===== config.mk =====
export PLATFORM = asap7
export DESIGN_NAME = koggestone_adder8_core
export DESIGN_NICKNAME = d
export VERILOG_FILES = /design/src/rtl/koggestone_adder8.sv
export SDC_FILE = /design/constraint.sdc
export NUM_CORES = 1
export LEC_CHECK = 0
export BUFFER_PORTS_ARGS = -buffer_cell BUFx4_ASAP7_75t_R
export CAP_MARGIN = 20
export CORE_UTILIZATION = 50
export CORNER = TC
export DETAILED_ROUTE_END_ITERATION = 16
export PLACE_DENSITY = 0.82
export SYNTH_ARGS = -nofsm -noshare
export SYNTH_HDL_FRONTEND = slang
export SYNTH_SLANG_ARGS = --single-unit

===== constraint.sdc =====
# times in ps, capacitances in fF
create_clock -name clk -period 388 [get_ports clk]
set_clock_uncertainty 5 [all_clocks]
set_input_delay 38.8 -clock clk [delete_from_list [all_inputs] [get_ports clk]]
set_output_delay 38.8 -clock clk [all_outputs]
set_load 0.5 [all_outputs]

===== src/rtl/koggestone_adder8.sv =====
// 8-bit Kogge-Stone adder tile: structural three-level prefix tree feeding a
// registered sum on uo_out. The bidirectional pins are permanently inputs.

// Black cell: full prefix operator (G,P) o (G',P') = (G | P&G', P&P').
module ks_black_cell (
  input  logic g_hi,
  input  logic p_hi,
  input  logic g_lo,
  input  logic p_lo,
  output logic g_out,
  output logic p_out
);
  assign g_out = g_hi | (p_hi & g_lo);
  assign p_out = p_hi & p_lo;
endmodule

// Gray cell: generate-only. Used where the group already reaches bit 0, so
// with carry-in tied low the group propagate is never consumed again.
module ks_gray_cell (
  input  logic g_hi,
  input  logic p_hi,
  input  logic g_lo,
  output logic g_out
);
  assign g_out = g_hi | (p_hi & g_lo);
endmodule

// One prefix level of span SPAN across all 8 nodes.
module ks_level #(
  parameter int SPAN = 1
) (
  input  logic [7:0] g_in,
  input  logic [7:0] p_in,
  output logic [7:0] g_out,
  output logic [7:0] p_out
);
  for (genvar i = 0; i < 8; i++) begin : g_node
    if (i < SPAN) begin : g_pass
      assign g_out[i] = g_in[i];
      assign p_out[i] = p_in[i];
    end else if (i < 2 * SPAN) begin : g_gray
      ks_gray_cell u_gray (
        .g_hi (g_in[i]),
        .p_hi (p_in[i]),
        .g_lo (g_in[i-SPAN]),
        .g_out(g_out[i])
      );
      // Group spans down to bit 0; its propagate is dead from here on.
      assign p_out[i] = 1'b0;
    end else begin : g_black
      ks_black_cell u_black (
        .g_hi (g_in[i]),
        .p_hi (p_in[i]),
        .g_lo (g_in[i-SPAN]),
        .p_lo (p_in[i-SPAN]),
        .g_out(g_out[i]),
        .p_out(p_out[i])
      );
    end
  end
endmodule

module koggestone_adder8_core (
  input  logic       clk,
  input  logic       rst_n,
  input  logic       ena,
  input  logic [7:0] ui_in,
  input  logic [7:0] uio_in,
  output logic [7:0] uo_out,
  output logic [7:0] uio_out,
  output logic [7:0] uio_oe
);
  logic [7:0] g0, p0, g1, p1, g2, p2, g3, p3;
  logic [7:0] s;
  logic [7:0] sum_d, sum_q;
  logic       unused_carry;

  assign g0 = ui_in & uio_in;
  assign p0 = ui_in ^ uio_in;

  ks_level #(.SPAN(1)) u_lvl1 (.g_in(g0), .p_in(p0), .g_out(g1), .p_out(p1));
  ks_level #(.SPAN(2)) u_lvl2 (.g_in(g1), .p_in(p1), .g_out(g2), .p_out(p2));
  ks_level #(.SPAN(4)) u_lvl3 (.g_in(g2), .p_in(p2), .g_out(g3), .p_out(p3));

  // g3[i] is the carry into bit i+1; g3[7] is the (unexported) carry-out.
  assign s = p0 ^ {g3[6:0], 1'b0};
  assign unused_carry = ^{g3[7], p3};

  always_comb begin
    sum_d = sum_q;
    if (ena) sum_d = s;
  end

  // rst_n is active-high here; it overrides ena.
  always_ff @(posedge clk) begin
    if (rst_n) sum_q <= 8'h00;
    else       sum_q <= sum_d;
  end

  assign uo_out  = sum_q;
  assign uio_out = 8'h00;
  assign uio_oe  = 8'h00;
endmodule


==> metrics.csv, run 1 <==
metric,value,unit
status,finished clean,
max-cap-violations,0,
arrival,233,ps
antenna_left,0,
fin_tns_setup,0,ps
cp_max_fo,3,
worst_pin_slew,68.4,ps
grt_max_degree,11,
r2r-start,uo_out[7],
drt-vias-per-instance,5.09,
fmaxAchievable,4830,MHz
worst_setup_path_end_kind,register,
grt_setup_unrepaired,false,
syn_inst,99,
worstSetupStartpoint,ui_in[0],
start_util,51.9,%
drv_slew,0,
setup_slack,181,ps
hold_violations,0,
placeableCoreArea,21.6,sq um
power_per_cell_area,5420,nW/um^2
vdd_drop_max,1.75,mV
timing.final.crit_share,53.3,%
grt_overflow_total,0,
layout_common_cells,"BUFx4, TIELOx1, INVx1",
cts_sinks,8,
nNetsFinal,148,
layout_commonest_cell,BUFx4,
period_needed,207,ps
synth_seq_area_share,20.9,%
hold_path.startpoint,ena,
grt_pass1_wl,313,microns
startpoint_type,input pin,
finalSetupViolations,0,
syn2layout_area_growth,29.3,%
wl_per_cell,1.11,microns
io_buffers,26,
path_clk_slew,14,ps
cts_tree,built,
post-place-ws,136,ps
ys.warnings.count,1,
first_global_vias,860,
ctsHoldBuffers,0,
routed_wl,177,microns
required,414,ps
dp_hpwl,169,microns
crit_type,input pin to register,
drive_above_1_share,46.8,%
ios,43,
syn-cell-area,11.2,sq um
cts_resized,0,
vias,814,
antenna_cells,0,
ys_ff_latch,8,
gp_congestion,0.478,
hold_class,input pin to register,
worstSkewPairLatency,36,ps
cts_buffers,3,
rows,17,
max_slew_margin,78.6,%
drc_errors,0,
htree_num_levels,1,
ctsRootBufferMaster,BUFx2,
cts_setup_buffers,0,
drt-initial-drc-count,16,
die_w,6.73,microns
dieArea,45.3,sq um
largest_reg_flops,8,
track_usage,5.43,%
die_h,6.73,microns
cts_buffer_depth,2,
power.leakage,0.0111,uW
firstDrtPassIters,2,
avgSynthCellArea,0.113,sq um
ys_types,26,
## synth_stat cells
cell      count  area share [%]
AND4x1        1            0.91
AND4x2        1             1.0
MAJx2         3             3.5
AOI211x1      1             1.6
OAI21x1       2             2.1
OR3x1         3             2.3
FAx1          1             1.8
AO221x1       2             2.6
OA211x2       6             6.3
AO21x1        3             2.3
BUFx2        17              11
AO22x1        1             1.2
XNOR2x2       5             7.2
NAND3x1       1             1.4
NOR3x1        2             2.9
OR2x2         3             2.3
OA21x2        3             2.7
AOI21x1       1             1.0
NOR2x1        1            0.78
DFFHQNx1      8              21
AND2x2        4             3.1
TIELOx1       1            0.39
NAND2x1       9             7.0
XOR2x2        5             7.2
AND3x1        1            0.78
INVx1        14             5.5
## power breakdown
part	total (uW)	internal, uW	switching [uW]
registers	29.1	27.8	1.29
logic	34.0	20.3	13.7
clock network	15.3	7.88	7.45
total	78.4	56.0	22.5
## worst paths after layout
| check | end | slack, ps | cells after the start |
|---|---|---|---|
| worst min-delay path | uo_out[4] | 23 | 2 |
| worst max-delay path | uo_out[6] | 181 | 8 |
| worst max register to register | uo_out[7] | 259 | 3 |
| worst min register to register | uo_out[5] | 61 | 2 |
## per-layer routing
metal	GRT usage [%]	wire (microns)
M2	8.87	54
M3	10.5	78
M4	2.82	22
M5	4.68	22
M6	0	0
M7	0	0
## final cells by class
type	count	area [sq um]
fill	137	7.10
multi-input combinational	59	6.95
timing repair buffer	26	2.65
sequential	8	2.33
tap	34	0.991
tie	16	0.700
inverter	14	0.612
clock buffer	3	0.219
## logic make-up (layout without fill, tap and decap cells)
| family | Yosys count | after routing | synth area share [%] |
|---|---|---|---|
| compound gates | 19 | 19 | 19.8 |
| xor+xnor | 10 | 10 | 14.3 |
| fa+ha+maj | 4 | 4 | 5.35 |
| buf+inv | 31 | 43 | 16.6 |
| flops | 8 | 8 | 20.9 |
| other cells | 1 | 16 | 0.391 |
| simple gates | 26 | 26 | 22.7 |
## through the flow
step | std cells | instance area (sq um) | hold slack (ps) | util [%] | power, uW
6_report | 160 | 14.5 | 23.1 | 67.1 | 78.4
5_1_grt | 160 | 14.5 | 22.8 | 67.1 | 81.6
4_1_cts | 160 | 14.5 | 22.1 | 67.1 | 78.9
3_5_place_dp | 157 | 14.2 | 61.7 | 66.1 | 63.9
3_3_place_gp | 157 | 14.2 | 61.5 | 66.1 | 63.6
2_1_floorplan | 114 | 11.8 | 43.0 | - | 54.2
## worst max-delay path, cell delays in order
cell and delay [ps]:
BUFx4 23, AND2x2 23, FAx1 28, INVx1 13, AO21x1 25, AO221x1 33
AND4x1 18, AO221x1 30
Note: power is estimated with default switching activity, not from simulation.
==> run 2: changes to the inputs <==
- CORE_UTILIZATION: 50 -> 42
- PLACE_DENSITY: 0.82 -> 0.73
- clock period: 388 -> 180 ps (I/O delays scaled with it)
==> metrics.csv, run 2 (same netlist as run 1, synthesis figures left out) <==
metric,value,unit,change
status,finished clean,,
vias,872,,+7.1%
finalSetupViolations,0,,unchanged
die_h,7.16,microns,+6.4%
required,208,ps,-207 ps
track_usage,5.19,%,-0.23 points
r2r_cells,3,,unchanged
antenna_left,0,,unchanged
crit_type,input pin to register,,
drc_errors,0,,unchanged
timing.final.crit_share,95.7,%,
p_comb_share,47.0,%,+3.6 points
r2r-start,uo_out[7],,
drv_slew,0,,unchanged
hold_class,input pin to register,,
io_buffers,26,,unchanged
seq_area,2.33,sq um,unchanged
antenna_cells,0,,unchanged
grt_pass1_wl,341,microns,+8.9%
worst_setup_path_end_kind,register,,
worst_pin_slew,68.8,ps,+0.399 ps
max-cap-violations,0,,unchanged
drt-initial-drc-count,3,,-13
seqPwrFrac,34.3,%,-2.8 points
first_global_vias,968,,+13%
vdd_drop_max,4.76,mV,+170%
startpoint_type,input pin,,
path_clk_slew,15,ps,about the same
p_sw_share,28.6,%,about the same
wl_per_cell,1.09,microns,-1.1%
setup_slack,7.82,ps,-173 ps
rrSetupSlack,50,ps,-209 ps
dp_cells,177,,+13%
cts_buffer_depth,2,,unchanged
cp_max_fo,3,,unchanged
ctsRootBufferMaster,BUFx2,,
fill_cells,177,,+29%
hold_path.startpoint,rst_n,,
r2r-end,uo_out[7],,
grt_overflow_total,0,,unchanged
multi_input_area,7.01,sq um,+0.84%
cp_slowest_cell,AO221x1,,
finalNonFillerCells,181,,+13%
cts_buffers,3,,unchanged
gp_congestion,0.461,,-3.6%
period_needed,172,ps,
ios,43,,unchanged
rows,18,,+1
worstSetupStartpoint,uio_in[0],,
path_cells,BUFx4f -> AND2x4 -> FAx1 -> INVx1 -> AO21x1 -> AO221x1 -> AND4x1 -> AO221x1,,
dieArea,51.3,sq um,+13%
layout_common_cells,"BUFx4, BUFx3, TIELOx1",,
power_switching,52.4,uW,+130%
grt_setup_unrepaired,false,,
slowest_delay,33,ps,about the same
dp_hpwl,184,microns,+9.1%
cts_tree,built,,
syn2layout_area_growth,45.5,%,
max_slew_margin,78.5,%,-0.12 points
worstSkewPairLatency,37,ps,about the same
firstDrtPassIters,2,,unchanged
layout_commonest_cell,BUFx4,,
hold_violations,0,,unchanged
start_util,44.9,%,-7.0 points
cpMostUsedCell,AO221x1,,
p_int,131,uW,+130%
p_clk_share,18.7,%,-0.8 points
routed_wl,198,microns,+12%
drt-vias-per-instance,4.82,,-5.3%
post-place-ws,-42.1,ps,-178 ps
nNetsFinal,167,,+13%
power_per_cell_area,11300,nW/um^2,+110%
power.leakage,0.0132,uW,+19%
crit_end,uo_out[6],,
cts_sinks,8,,unchanged
arrival,200,ps,-33 ps
largest_reg_flops,8,,unchanged
finalPower,183,uW,+130%
drive_above_1_share,53.8,%,+7.0 points
die_w,7.16,microns,+6.4%
placeableCoreArea,24.9,sq um,+16%
grt_max_degree,9,,-2
fmaxAchievable,5810,MHz,
htree_num_levels,1,,unchanged
run 2: cell types whose count changed in the layout (fill, tap and decap cells not counted):
| cell | change |
|---|---|
| BUFx3 | +19 |
| BUFx4 | -2 |
| BUFx4f | +2 |
| AND2x2 | -1 |
| AND2x4 | +1 |
run 2: layout make-up:
type,count,share of cell area (%)
inverter,14,3.76
tap,36,6.45
clock buffer,3,1.34
tie,16,4.30
sequential,8,14.3
multi-input combinational,59,43.1
timing repair buffer,45,26.7
run 2: layer usage:
metal / GRT usage [%] / part of all wire [%] / vias up / wire length (microns)
M5: 4.56 / 11 / 0 / 22
M2: 8.93 / 34 / 415 / 67
M7: 0 / 0 / - / 0
M4: 2.56 / 11 / 23 / 22
M6: 0 / 0 / 0 / 0
M1: - / - / 384 / -
M3: 9.75 / 43 / 50 / 86
run 2: how the worst min path moves through the flow:
stage / end / slack, ps / cells after the start
detailed placement: uo_out[4] / 50 / 3
global route: uo_out[4] / 8 / 3
finish: uo_out[4] / 9 / 3
global placement: uo_out[4] / 50 / 3
floorplan: uo_out[4] / 22 / 2
CTS: uo_out[4] / 8 / 3
run 2: power by group through the flow:
stage	combinational, uW	clock [uW]	sequential (uW)
CTS	85.7	34.9	62.8
global placement	84.7	0	64.2
finish	86.0	34.3	62.7
detailed placement	85.5	0	64.3
global route	90.4	37.1	63.0
floorplan	53.2	0	63.9
run 2: worst max-delay path: cells and delay by family:
| family | cells | cell delay [ps] |
|---|---|---|
| buffers and inverters | 2 | 29 |
| AO/OA/AOI/OAI | 3 | 87 |
| adder cells (fa/ha/maj) | 1 | 27 |
| AND/OR/NAND/NOR | 2 | 38 |
run 2: what timing repair did:
item	CTS	global route
hold buffers	0	0
pin swaps	1	4
setup buffers	0	1
gates resized for setup	0	2
setup endpoints to repair	1	1
run 2: stage by stage:
stage	setup TNS, ps	hold WS (ps)	util (%)	cell area (sq um)
after floorplan	-23.3	22.2	-	11.9
after global placement	-159	49.8	63.9	15.9
after detailed placement	-166	50.1	63.9	15.9
after CTS	0	7.89	64.8	16.2
after global routing	0	7.90	65.3	16.3
final	0	8.63	65.3	16.3
==> run 3: changes to the inputs <==
- CORE_UTILIZATION: 42 -> 50
- PLACE_DENSITY: 0.73 -> 0.82
- clock period: 180 -> 200 ps (I/O delays scaled with it)
==> metrics.csv, run 3 (same netlist as run 1, synthesis figures left out) <==
metric,value,unit,change
antenna_left,0,,unchanged
cts_setup_buffers,0,,unchanged
max-cap-violations,0,,unchanged
timing.final.crit_share,91.5,%,
ctsRootBufferMaster,BUFx2,,
hold_violations,0,,unchanged
grt_pass1_wl,319,microns,-6.5%
dieArea,45.3,sq um,-12%
drt-initial-drc-count,9,,+6
rows,17,,-1
drc_errors,0,,unchanged
finish.utilization,70.7,%,+5.5 points
ios,43,,unchanged
drv_slew,0,,unchanged
first_global_vias,868,,-10%
fmaxAchievable,5460,MHz,
startpoint_type,input pin,,
path_clk_slew,16,ps,about the same
status,finished clean,,
design_area,15.3,sq um,-6.3%
cp_max_fo,3,,unchanged
fill_cells,126,,-29%
nNetsFinal,157,,-6.0%
track_usage,5.34,%,+0.15 points
max_slew_margin,77.8,%,-0.70 points
ctsHoldBuffers,0,,unchanged
wl_m3,90,microns,+4.7%
gp_congestion,0.478,,+3.6%
io_buffers,26,,unchanged
crit_type,input pin to register,,
drive_above_1_share,50.4,%,-3.4 points
die_w,6.73,microns,-6.0%
vdd_drop_max,4.92,mV,+3.4%
antenna_cells,0,,unchanged
vias,863,,-1.0%
cts_resized,0,,unchanged
worst_pin_slew,71.0,ps,+2.23 ps
period_needed,183,ps,
arrival,203,ps,+3 ps
placeableCoreArea,21.6,sq um,-14%
routed_wl,189,microns,-4.5%
worst_setup_path_end_kind,register,,
htree_num_levels,1,,unchanged
layout_commonest_cell,BUFx4,,
grt_max_degree,11,,+2
cts_tree,built,,
postPlaceCellArea,15.0,sq um,-5.7%
power.leakage,0.0120,uW,-8.9%
cts_sinks,8,,unchanged
firstDrtPassIters,4,,+2
finalSetupViolations,0,,unchanged
power_per_cell_area,10400,nW/um^2,-7.6%
worstSkewPairLatency,36,ps,about the same
required,220,ps,+12 ps
grt_overflow_total,0,,unchanged
drt-vias-per-instance,5.11,,+6.0%
whs,3.51,ps,-5.12 ps
largest_reg_flops,8,,unchanged
cts_buffer_depth,2,,unchanged
hold_class,input pin to register,,
start_util,51.9,%,+7.0 points
die_h,6.73,microns,-6.0%
grt_setup_unrepaired,false,,
cts_buffers,3,,unchanged
wl_per_cell,1.12,microns,+2.2%
dp_hpwl,178,microns,-3.6%
wl_m2,55,microns,-18%
syn2layout_area_growth,36.4,%,
m4_length,25,microns,+14%
layout_common_cells,"BUFx4, TIELOx1, INVx1",,
## run 3: final timing paths
| path | from | to | slack [ps] | depth (start not counted) |
|---|---|---|---|---|
| setup / recovery | ui_in[0] | uo_out[6] | 17 | 8 |
| setup reg to reg | uo_out[7] | uo_out[7] | 71 | 3 |
| hold reg to reg | uo_out[5] | uo_out[5] | 61 | 2 |
| hold / removal | ena | uo_out[4] | 4 | 2 |
## run 3: final cells by class
type	instances	area, sq um	area share, %
tie cells	16	0.700	4.59
multi-input cells	59	6.95	45.6
flip-flops and latches	8	2.33	15.3
well taps	34	0.991	6.50
repair buffers	35	3.44	22.6
inverters	14	0.612	4.02
clock buffers	3	0.219	1.43
## run 3: where the power goes
group	switching (uW)	internal [uW]	total, uW	leakage, uW
clock	15.1	15.3	30.4	0.000205
sequential	2.61	53.8	56.4	0.00182
combinational	27.8	44.0	71.8	0.00999
## run 3: layer usage
| metal | global-route usage, % | vias to the layer above | part of all wire, % |
|---|---|---|---|
| M2 | 8.77 | 422 | 29 |
| M7 | 0 | - | 0 |
| M6 | 0 | 0 | 0 |
| M3 | 11.4 | 51 | 48 |
| M4 | 2.72 | 26 | 13 |
| M1 | - | 364 | - |
| M5 | 3.18 | 0 | 9.0 |
## run 3: critical path: stages
cell and delay [ps]:
BUFx4 23, AND2x2 23, FAx1 25, INVx1 13, AO21x1 24, AO221x1 33, NAND2x1 15, AO221x1 26
## run 3: through the flow
step	total power, uW	setup slack [ps]	instances	setup TNS (ps)
after floorplan	105	0.678	114	0
after global placement	129	-26.5	166	-67.6
after detailed placement	130	-29.0	166	-72.4
after CTS	159	15.9	169	0
after global routing	164	11.3	169	0
final	159	17.0	169	0
